**config.mk**
```make
export PLATFORM = asap7
export DESIGN_NAME = mux_n_pipe
export DESIGN_NICKNAME = d
export VERILOG_FILES = /design/src/rtl/mux_pkg.sv /design/src/rtl/mux_n_pipe_rr_arbiter.sv /design/src/rtl/mux_n_pipe.sv
export SDC_FILE = /design/constraint.sdc
export NUM_CORES = 1
export LEC_CHECK = 0
export BUFFER_PORTS_ARGS = -buffer_cell BUFx2_ASAP7_75t_R
export CAP_MARGIN = 25
export CORE_ASPECT_RATIO = 1.5
export CORE_MARGIN = 1
export CORE_UTILIZATION = 50
export CORNER = WC
export DETAILED_ROUTE_END_ITERATION = 12
export HOLD_SLACK_MARGIN = 15.0
export PLACE_DENSITY = 0.85
export SLEW_MARGIN = 20
export SYNTH_ARGS = -nofsm -noshare
export SYNTH_HDL_FRONTEND = slang
export SYNTH_SLANG_ARGS = --single-unit
export TNS_END_PERCENT = 30
```
**constraint.sdc**
```tcl
# times in ps, capacitances in fF
create_clock -name clk -period 500 [get_ports clk]
set_input_delay 100 -clock clk [delete_from_list [all_inputs] [get_ports clk]]
set_output_delay 100 -clock clk [all_outputs]
set_load 5 [all_outputs]
```
**src/rtl/mux_pkg.sv**
```systemverilog
// Shared constants and helpers for the N-input registered mux.
// Mode encodings and flattened-bus channel extraction.
package mux_pkg;

  localparam int MODE_SEL = 0;
  localparam int MODE_RR  = 1;

  localparam int MAX_W  = 256;
  localparam int MAX_IN = 16;
  localparam int FLAT_W = MAX_W * MAX_IN;

  // Caller truncates the result to its own channel width.
  function automatic logic [MAX_W-1:0] chan_slice(
    input logic [FLAT_W-1:0] flat,
    input int                idx,
    input int                width
  );
    chan_slice = MAX_W'(flat >> (idx * width));
  endfunction

endpackage

```
**src/rtl/mux_n_pipe_rr_arbiter.sv**
```systemverilog
// Round-robin arbiter: first requester at or after rr_ptr wins.
// The pointer moves past the winner only on an accepted transfer.
module rr_arbiter #(
  parameter int NUM_IN = 4,
  parameter int SEL_W  = $clog2(NUM_IN)
) (
  input  logic              clk,
  input  logic              rst_n,
  input  logic [NUM_IN-1:0] req,
  input  logic              advance,
  output logic [SEL_W-1:0]  grant,
  output logic              grant_valid
);

  logic [SEL_W-1:0] rr_ptr_q;
  logic [SEL_W-1:0] rr_ptr_d;

  always_comb begin
    int cand;
    cand        = 0;
    grant       = '0;
    grant_valid = 1'b0;
    for (int k = 0; k < NUM_IN; k++) begin
      cand = (int'(rr_ptr_q) + k) % NUM_IN;
      if (!grant_valid && req[cand]) begin
        grant_valid = 1'b1;
        grant       = SEL_W'(cand);
      end
    end
  end

  always_comb begin
    rr_ptr_d = rr_ptr_q;
    if (advance) begin
      if (int'(grant) + 1 == NUM_IN) begin
        rr_ptr_d = '0;
      end else begin
        rr_ptr_d = grant + 1'b1;
      end
    end
  end

  always_ff @(posedge clk or negedge rst_n) begin
    if (!rst_n) begin
      rr_ptr_q <= '0;
    end else begin
      rr_ptr_q <= rr_ptr_d;
    end
  end

endmodule

```
**src/rtl/mux_n_pipe.sv**
```systemverilog
// N-input registered mux with valid/ready on every port.
// Explicit select or round-robin grant feeds a one-entry output register.
module mux_n_pipe
  import mux_pkg::*;
#(
  parameter int WIDTH  = 32,
  parameter int NUM_IN = 4,
  parameter int SEL_W  = $clog2(NUM_IN),
  parameter int MODE   = 0
) (
  input  logic                    clk,
  input  logic                    rst_n,
  input  logic [NUM_IN-1:0]       in_valid,
  output logic [NUM_IN-1:0]       in_ready,
  input  logic [NUM_IN*WIDTH-1:0] in_data,
  input  logic [SEL_W-1:0]        sel,
  output logic                    out_valid,
  input  logic                    out_ready,
  output logic [WIDTH-1:0]        out_data,
  output logic [SEL_W-1:0]        out_src
);

  logic              load_en;
  logic              take;
  logic              grant_valid;
  logic [SEL_W-1:0]  grant;
  logic [FLAT_W-1:0] flat;

  logic              out_valid_q, out_valid_d;
  logic [WIDTH-1:0]  out_data_q, out_data_d;
  logic [SEL_W-1:0]  out_src_q, out_src_d;

  assign flat    = FLAT_W'(in_data);
  assign load_en = ~out_valid_q | out_ready;
  // Gating with rst_n keeps in_ready low for the whole reset window.
  assign take    = rst_n & grant_valid & load_en;

  if (MODE == MODE_RR) begin : g_rr
    logic unused_sel;
    assign unused_sel = ^sel;

    rr_arbiter #(
      .NUM_IN (NUM_IN),
      .SEL_W  (SEL_W)
    ) u_arb (
      .clk         (clk),
      .rst_n       (rst_n),
      .req         (in_valid),
      .advance     (take),
      .grant       (grant),
      .grant_valid (grant_valid)
    );
  end else begin : g_sel
    always_comb begin
      grant       = sel;
      grant_valid = 1'b0;
      if (int'(sel) < NUM_IN) begin
        grant_valid = in_valid[sel];
      end
    end
  end

  always_comb begin
    in_ready = '0;
    if (take) begin
      in_ready[grant] = 1'b1;
    end
  end

  always_comb begin
    out_valid_d = out_valid_q;
    out_data_d  = out_data_q;
    out_src_d   = out_src_q;
    if (take) begin
      out_valid_d = 1'b1;
      out_data_d  = WIDTH'(chan_slice(flat, int'(grant), WIDTH));
      out_src_d   = grant;
    end else if (out_ready) begin
      out_valid_d = 1'b0;
    end
  end

  always_ff @(posedge clk or negedge rst_n) begin
    if (!rst_n) begin
      out_valid_q <= 1'b0;
      out_data_q  <= '0;
      out_src_q   <= '0;
    end else begin
      out_valid_q <= out_valid_d;
      out_data_q  <= out_data_d;
      out_src_q   <= out_src_d;
    end
  end

  assign out_valid = out_valid_q;
  assign out_data  = out_data_q;
  assign out_src   = out_src_q;

endmodule

```
==> run_results.csv, run 1 <==
group,metric,value,unit
placed_design,numPortBuffers,175,
synthesis,syn_area,45.9,µm²
timing,finalCritPeriodShare,97.6,%
placed_design,dp_hpwl,1.00,mm
timing,hold_violations,0,
placed_design,placed_cell_area,60.3,µm²
worst_hold_path,min-delay-start,"out_ready",
timing,finalCriticalPeriod,488,ps
critical_path,r2r_slack,97,ps
grt,grt_pass1_vias,4376,
floorplan,fp.dieH,13.7,µm
timing,grt_setup_unrepaired,"false",
critical_path,cp_max_fo,20,
placed_design,gp_congestion,0.593,
synthesis,ys_seq_elements,35,
power,power.total,0.296,mW
synthesis,synth_cell_types,20,
drt,drt_iter0_drc,159,
layout,fill_cells,511,
drt,routed_wl,1.24,mm
synthesis,yosys.area.top_type,"DFFASRHQNx1",
timing,maxSlewViolCount,0,
clock_tree,cts_buffers,5,
floorplan,dieArea,135,µm²
layout,drive_gt1_share,47.8,%
layout,stdcell_count,664,
clock_tree,htree_levels,2,
timing,setup_violations,0,
clock_tree,clockRootBuffer,"BUFx4",
timing,fmax,2050,MHz
timing,slew_headroom,31.8,%
worst_hold_path,hold_path.class,"in -> reg",
layout,fin_nets,714,
critical_path,end_kind,"output port",
clock_tree,clk_pin_slew,31,ps
grt,grt_pass1_wl,1.98,mm
layout,antennaDiodeCount,0,
synthesis,synth.area.top_cells,"DFFASRHQNx1 (29%), OAI21x1 (17%), AO221x1 (10%)",
timing,fin_ws,11.9,ps
drt,dr.pass1.iters,5,
power,powerDensity,4810,nW/µm²
layout,final_util,68.2,%
clock_tree,cts_tree,"built",
clock_tree,clock_path_buffers,2,
critical_path,reg2reg_from,"out_valid",
drt,vias,4374,
status,status,"completed",
power,peakVddDrop,1770,µV
clock_tree,post_cts_resized,0,
clock_tree,clk_latency,79,ps
flow_run,cap_viol_max_count,0,
layout,final_area,61.5,µm²
critical_path,startpoint_type,"flip-flop",
placed_design,place_inst,655,
critical_path,required,400,ps
synthesis,ys_seq_area_share,28.9,%
floorplan,ios,176,
placed_design,dp_slack,57.7,ps
grt,grt_start_max_net_pins,62,
synthesis,avgSynthCellArea,0.120,µm²
drt,antenna_left,0,
synthesis,synth.top_cell.area_share,28.9,%
floorplan,initial_core_util,50.8,%
timing,worst_slew_pin_slew,218,ps
synthesis,synth_warnings,1,
synthesis,syn_inst,382,
clock_tree,cts.sinks,35,
timing,timing.hold.ws,33.3,ps
critical_path,worstPathArrival,388,ps
timing,setup_tns,0,ps
drt,drc,0,
floorplan,num_rows,43,
floorplan,coreArea,90.3,µm²
critical_path,critical_path_class,"reg -> out",
power,power.leakage,584,nW
floorplan,fp.dieW,9.82,µm
drt,routedWlPerCell,1.86,µm
grt,track_usage,11.2,%
drt,avgViaCountPerCell,6.59,
timing,skew,3.86,ps
critical_path,cp-startpoint,"out_valid",
grt,grt-ovfl-total,0,
layout,area_growth,34.1,%
==> registers in the layout (all words and copies together) (netlist names) <==
register   cells
out_data      32
out_src        2
out_valid      1
==> power by group <==
group          switching (mW)  internal [mW]
clock network          0.0214         0.0337
registers              0.0102         0.0812
logic                  0.0860         0.0630
==> per-layer routing <==
layer  wire, µm  vias to the layer above  GRT usage, %
M7            0                        -             0
M6            0                        0             0
M5          131                        0          7.23
M4          151                      124          4.07
M3          615                      381          22.9
M2          340                     2204          20.8
M1            -                     1665             -
==> worst paths after layout <==
| path | end | cells after the start |
|---|---|---|
| min in group asynchronous | out_data[11] | 2 |
| min | out_valid | 2 |
| max reg2reg | out_src[0] | 4 |
| max | in_ready[3] | 3 |
| min reg2reg | out_valid | 1 |
| max in group asynchronous | out_data[6] | 3 |
==> synth_stat cells <==
library cell,n
BUFx2,28
DFFASRHQNx1,35
BUFx6f,3
AND3x1,2
OA211x2,34
OA21x2,1
TIEHIx1,1
AND2x2,4
AO22x2,1
AOI22x1,1
BUFx12f,3
AO221x1,33
INVx1,67
OAI21x1,65
OR2x2,32
AO21x2,2
AO21x1,32
BUFx3,4
NAND2x1,32
INVx3,2
==> layout make-up <==
| class | count | area [µm²] | area share [%] |
|---|---|---|---|
| clock buffer | 8 | 1.12 | 1.82 |
| tap | 86 | 2.51 | 4.08 |
| inverter | 69 | 3.08 | 5.00 |
| timing repair buffer | 192 | 14.1 | 23.0 |
| sequential | 35 | 13.3 | 21.6 |
| tie | 35 | 1.53 | 2.49 |
| multi-input combinational | 239 | 25.9 | 42.1 |
==> cells in the final DEF (no fill, tap or decap), drive strengths merged <==
| cell | Yosys | final |
|---|---|---|
| AND3 | 2 | 2 |
| OAI21 | 65 | 65 |
| TIEHI | 1 | 35 |
| OA21 | 1 | 1 |
| DFFASRHQN | 35 | 35 |
| AND2 | 4 | 4 |
| AO21 | 34 | 34 |
| NAND2 | 32 | 32 |
| OR2 | 32 | 32 |
| BUF | 38 | 200 |
| INV | 69 | 69 |
| AO221 | 33 | 33 |
| AOI22 | 1 | 1 |
| AO22 | 1 | 1 |
| OA211 | 34 | 34 |
==> critical path, cell delays in order (launching register included) <==
cell and delay [ps]:
DFFASRHQNx1 114, OA211x2 95, AND2x2 53, BUFx2 43
==> repair_timing <==
item / CTS / global route
hold endpoints to repair: 3 / 0
hold buffers: 1 / 0
setup buffers: 0 / 0
==> kinds of logic after synthesis <==
kind of cell	share of synthesized area, %
compound gates	43.1
buf+inv	14.6
flops	28.9
other cells	0.0953
simple gates	13.3
No activity file was read; power rests on OpenSTA's default activity.
==> inputs of run 2 (changes only) <==
CTS_BUF_LIST = BUFx8_ASAP7_75t_R   (was unset)
==> run_results.csv, run 2 (synthesized netlist as in run 1, its figures left out) <==
group,metric,value,unit
status,status,"completed",
layout,layout.cells.most_common,"BUFx2",
placed_design,gp_congestion,0.593,
layout,drive_gt1_share,47.7,%
floorplan,ios,176,
timing,finalCriticalPeriod,471,ps
grt,m3_usage,22.8,%
drt,antenna_left,0,
placed_design,dp_hpwl,1.00,mm
floorplan,coreArea,90.3,µm²
drt,m2Wirelength,339,µm
drt,m4WireLength,151,µm
grt,m4_usage,3.86,%
drt,wl_m3,606,µm
drt,drt_iter0_drc,166,
floorplan,dieArea,135,µm²
critical_path,critical_path_class,"reg -> out",
timing,hold_violations,0,
critical_path,startpoint_type,"flip-flop",
power,powerDensity,4740,nW/µm²
layout,mostFrequentLayoutCells,"BUFx2 (186), INVx1 (67), OAI21x1 (65), DFFASRHQNx1 (35), TIEHIx1 (35)",
drt,drc,0,
clock_tree,clk_pin_slew,21,ps
flow_run,cap_viol_max_count,0,
drt,routed_wl,1.23,mm
clock_tree,clockRootBuffer,"BUFx8",
timing,grt_setup_unrepaired,"false",
grt,top_usage_layer,"M3",
critical_path,r2r-end,"out_src[0]",
drt,routedWlPerCell,1.86,µm
timing,slew_headroom,31.9,%
layout,largest_reg_flops,32,
clock_tree,postCtsSetupBuffers,0,
critical_path,reg2reg_from,"out_valid",
timing,maxSlewViolCount,0,
clock_tree,htree_levels,2,
worst_hold_path,hold_path.class,"in -> async",
timing,setup_tns,0,ps
clock_tree,postCtsHoldBufs,0,
critical_path,end_kind,"output port",
critical_path,cp_max_fo,20,
clock_tree,clock_path_buffers,2,
drt,dr.pass1.iters,6,
floorplan,fp.dieW,9.82,µm
timing,skew,2.27,ps
layout,fin_nets,713,
critical_path,worstPathArrival,371,ps
power,power.leakage,580,nW
floorplan,num_rows,43,
critical_path,r2r_cells,4,
critical_path,crit_chain,"OA211x2 -> AND2x2 -> BUFx2",
floorplan,fp.dieH,13.7,µm
timing,worst_slew_pin_slew,218,ps
critical_path,cp_num_buf_inv,1,
grt,grt_pass1_wl,1.98,mm
timing,fmax,2120,MHz
timing,setup_violations,0,
clock_tree,cts_tree,"built",
clock_tree,clk_latency,66,ps
grt,grt-ovfl-total,0,
drt,avgViaCountPerCell,6.52,
critical_path,required,400,ps
grt,track_usage,11.2,%
layout,final_util,68.0,%
critical_path,crit_family,"flip-flops",
layout,area_growth,33.8,%
clock_tree,cts.sinks,35,
power,peakVddDrop,1580,µV
timing,finalCritPeriodShare,94.1,%
grt,grt_pass1_vias,4356,
clock_tree,cts_buffers,5,
clock_tree,post_cts_resized,0,
grt,grtUsagem2,20.9,%
floorplan,initial_core_util,50.8,%
critical_path,critPathMaxStageDelay,111,ps
drt,vias,4321,
critical_path,cp_slowest_cell,"DFFASRHQNx1",
placed_design,numPortBuffers,175,
layout,antennaDiodeCount,0,
layout,fill_cells,515,
critical_path,r2r_slack,98,ps
grt,grt_start_max_net_pins,62,
## run 2: cell types whose count changed in the layout (fill, tap and decap cells not counted)
cell,before,now
INVx2,0,3
BUFx2,187,186
BUFx8,0,5
BUFx10,3,0
BUFx4,6,1
## run 2: worst reg2reg max path: cells and delay by family, from the launching register on
family,cells,stage delay (ps)
AO/OA/AOI/OAI,3,189
buffers and inverters,1,81
flip-flops,1,104
## run 2: power by group
| group | internal [mW] | total [mW] | leakage (nW) | switching (mW) |
|---|---|---|---|---|
| Combinational | 0.0629 | 0.149 | 479 | 0.0859 |
| Clock | 0.0278 | 0.0498 | 18.6 | 0.0220 |
| Sequential | 0.0816 | 0.0917 | 83.2 | 0.0100 |
## run 2: cell type report
class,count,area [µm²],share of cell area [%]
Tie cell,35,1.53,2.49
Clock buffer,5,0.875,1.43
Clock inverter,3,0.175,0.285
Sequential cell,35,13.3,21.6
Multi-Input combinational cell,239,25.9,42.2
Timing Repair Buffer,191,14.1,22.9
Tap cell,86,2.51,4.09
Inverter,69,3.08,5.01
## run 2: per-layer routing
| layer | vias up | share of wire [%] |
|---|---|---|
| M3 | 376 | 49 |
| M5 | 0 | 11 |
| M4 | 130 | 12 |
| M7 | - | 0 |
| M2 | 2152 | 28 |
| M1 | 1663 | - |
| M6 | 0 | 0 |
## run 2: worst max-delay path by stage
stage                     startpoint           end  slack, ps  cells past startpoint
after floorplan            out_valid   in_ready[2]         99                      4
after global placement        sel[0]  out_data[24]         69                      6
after detailed placement      sel[0]  out_data[10]         58                      6
after CTS                  out_valid   in_ready[3]         32                      3
after global routing       out_valid   in_ready[3]         22                      3
final                      out_valid   in_ready[3]         29                      3
## run 2: metrics by stage
stage	cell area [µm²]	total power, mW	setup slack, ps	hold WS [ps]	std cells
floorplan	47.4	0.200	99.2	71.8	416
global placement	60.3	0.240	68.9	91.3	655
detailed placement	60.3	0.242	57.7	93.4	655
CTS	61.4	0.292	32.0	27.2	663
global route	61.4	0.301	22.0	26.5	663
finish	61.4	0.291	29.3	27.9	663
==> inputs of run 3 (changes only) <==
PLACE_DENSITY = 0.84   (was 0.85)
clock period = 545 ps   (was 500 ps; I/O delays follow)
==> run_results.csv, run 3 (synthesized netlist as in run 1, its figures left out) <==
group,metric,value,unit
grt,grt_pass1_wl,1.94,mm
clock_tree,clk_latency,68,ps
critical_path,reg2reg_from,"out_valid",
timing,slew_headroom,32.8,%
critical_path,r2r_slack,139,ps
power,powerDensity,4380,nW/µm²
layout,fin_nets,710,
drt,drc,0,
drt,vias,4328,
timing,maxSlewViolCount,0,
layout,antennaDiodeCount,0,
critical_path,cp_max_fo,18,
floorplan,dieArea,135,µm²
clock_tree,cts_buffers,5,
critical_path,end_kind,"output port",
drt,antenna_left,0,
timing,worst_slew_pin_slew,215,ps
floorplan,fp.dieW,9.82,µm
layout,largest_reg_flops,32,
timing,skew,4.18,ps
critical_path,r2r-end,"out_src[0]",
clock_tree,clk_pin_slew,24,ps
critical_path,r2r_cells,4,
grt,grt-ovfl-total,0,
critical_path,cp-startpoint,"sel[1]",
worst_hold_path,hold_path.class,"in -> async",
drt,drt_iter0_drc,188,
timing,hold_violations,0,
status,status,"completed",
clock_tree,clockRootBuffer,"BUFx8",
layout,seq_area,13.3,µm²
floorplan,fp.dieH,13.7,µm
placed_design,dp_hpwl,1.00,mm
layout,multi_input_area,25.9,µm²
power,peakVddDrop,1760,µV
grt,grt_pass1_vias,4240,
power,power.leakage,580,nW
timing,grt_setup_unrepaired,"false",
grt,track_usage,11.0,%
clock_tree,post_cts_resized,0,
timing,setup_violations,0,
timing,fmax,2120,MHz
clock_tree,htree_levels,2,
placed_design,gp_congestion,0.569,
floorplan,num_rows,43,
layout,fill_cells,524,
drt,avgViaCountPerCell,6.56,
drt,routedWlPerCell,1.87,µm
clock_tree,postCtsSetupBuffers,0,
floorplan,coreArea,90.3,µm²
layout,area_growth,33.5,%
timing,setup_tns,0,ps
drt,routed_wl,1.24,mm
critical_path,required,436,ps
timing,timing.hold.ws,29.3,ps
critical_path,worstPathArrival,363,ps
critical_path,startpoint_type,"primary input",
layout,layout.cells.most_common,"BUFx2",
floorplan,initial_core_util,50.8,%
clock_tree,clock_path_buffers,2,
grt,grt_start_max_net_pins,59,
clock_tree,cts.sinks,35,
layout,drive_gt1_share,47.2,%
clock_tree,cts_tree,"built",
critical_path,setup.worst_path.end,"in_ready[3]",
timing,finalCriticalPeriod,472,ps
layout,mostFrequentLayoutCells,"BUFx2 (184), INVx1 (68), OAI21x1 (65), DFFASRHQNx1 (35), TIEHIx1 (35)",
clock_tree,postCtsHoldBufs,0,
flow_run,cap_viol_max_count,0,
timing,finalCritPeriodShare,86.6,%
placed_design,numPortBuffers,175,
drt,dr.pass1.iters,6,
critical_path,critical_path_class,"in -> out",
floorplan,ios,176,
-- run 3: cell types whose count changed in the layout (fill, tap and decap cells not counted), sizes merged --
cell and delta:
BUF -3
-- run 3: worst min-delay path by stage --
stage	slack, ps	end	cells after the start	start
detailed placement	96	out_valid	1	out_valid
floorplan	81	out_data[0]	0	rst_n
global route	28	out_valid	1	rst_n
CTS	30	out_valid	1	rst_n
finish	29	out_valid	1	rst_n
global placement	94	out_valid	1	out_valid
-- run 3: stage by stage --
stage	utilization (%)	area [µm²]	worst slack [ps]	std cells	power (mW)
after floorplan	-	47.4	133	416	0.183
after global placement	66.7	60.2	75.1	652	0.220
final	67.8	61.3	72.8	660	0.268
after detailed placement	66.7	60.2	67.9	652	0.223
after global routing	67.8	61.3	64.2	660	0.276
after CTS	67.8	61.3	73.8	660	0.268
-- run 3: worst max-delay path, stage by stage --
cell and delay (ps):
BUFx2 53, OA211x2 107, AND2x2 49, BUFx2 42
-- run 3: power breakdown --
part | total (mW) | switching (mW) | internal (mW)
clock | 0.0468 | 0.0209 | 0.0258
sequential | 0.0848 | 0.00988 | 0.0748
combinational | 0.137 | 0.0784 | 0.0577
-- run 3: final cells by class --
class	instances	area share (%)
Clock inverter	3	0.309
Multi-Input combinational cell	239	42.3
Clock buffer	5	1.43
Timing Repair Buffer	188	22.7
Sequential cell	35	21.7
Tap cell	86	4.09
Inverter	69	5.02
Tie cell	35	2.50
-- run 3: per-layer routing --
layer / GRT usage (%) / part of all wire (%) / routed length (µm)
M2: 19.5 / 25 / 310
M3: 23.5 / 51 / 632
M4: 3.32 / 12 / 151
M5: 7.47 / 11 / 140
M6: 0 / 0 / 0
M7: 0 / 0 / 0
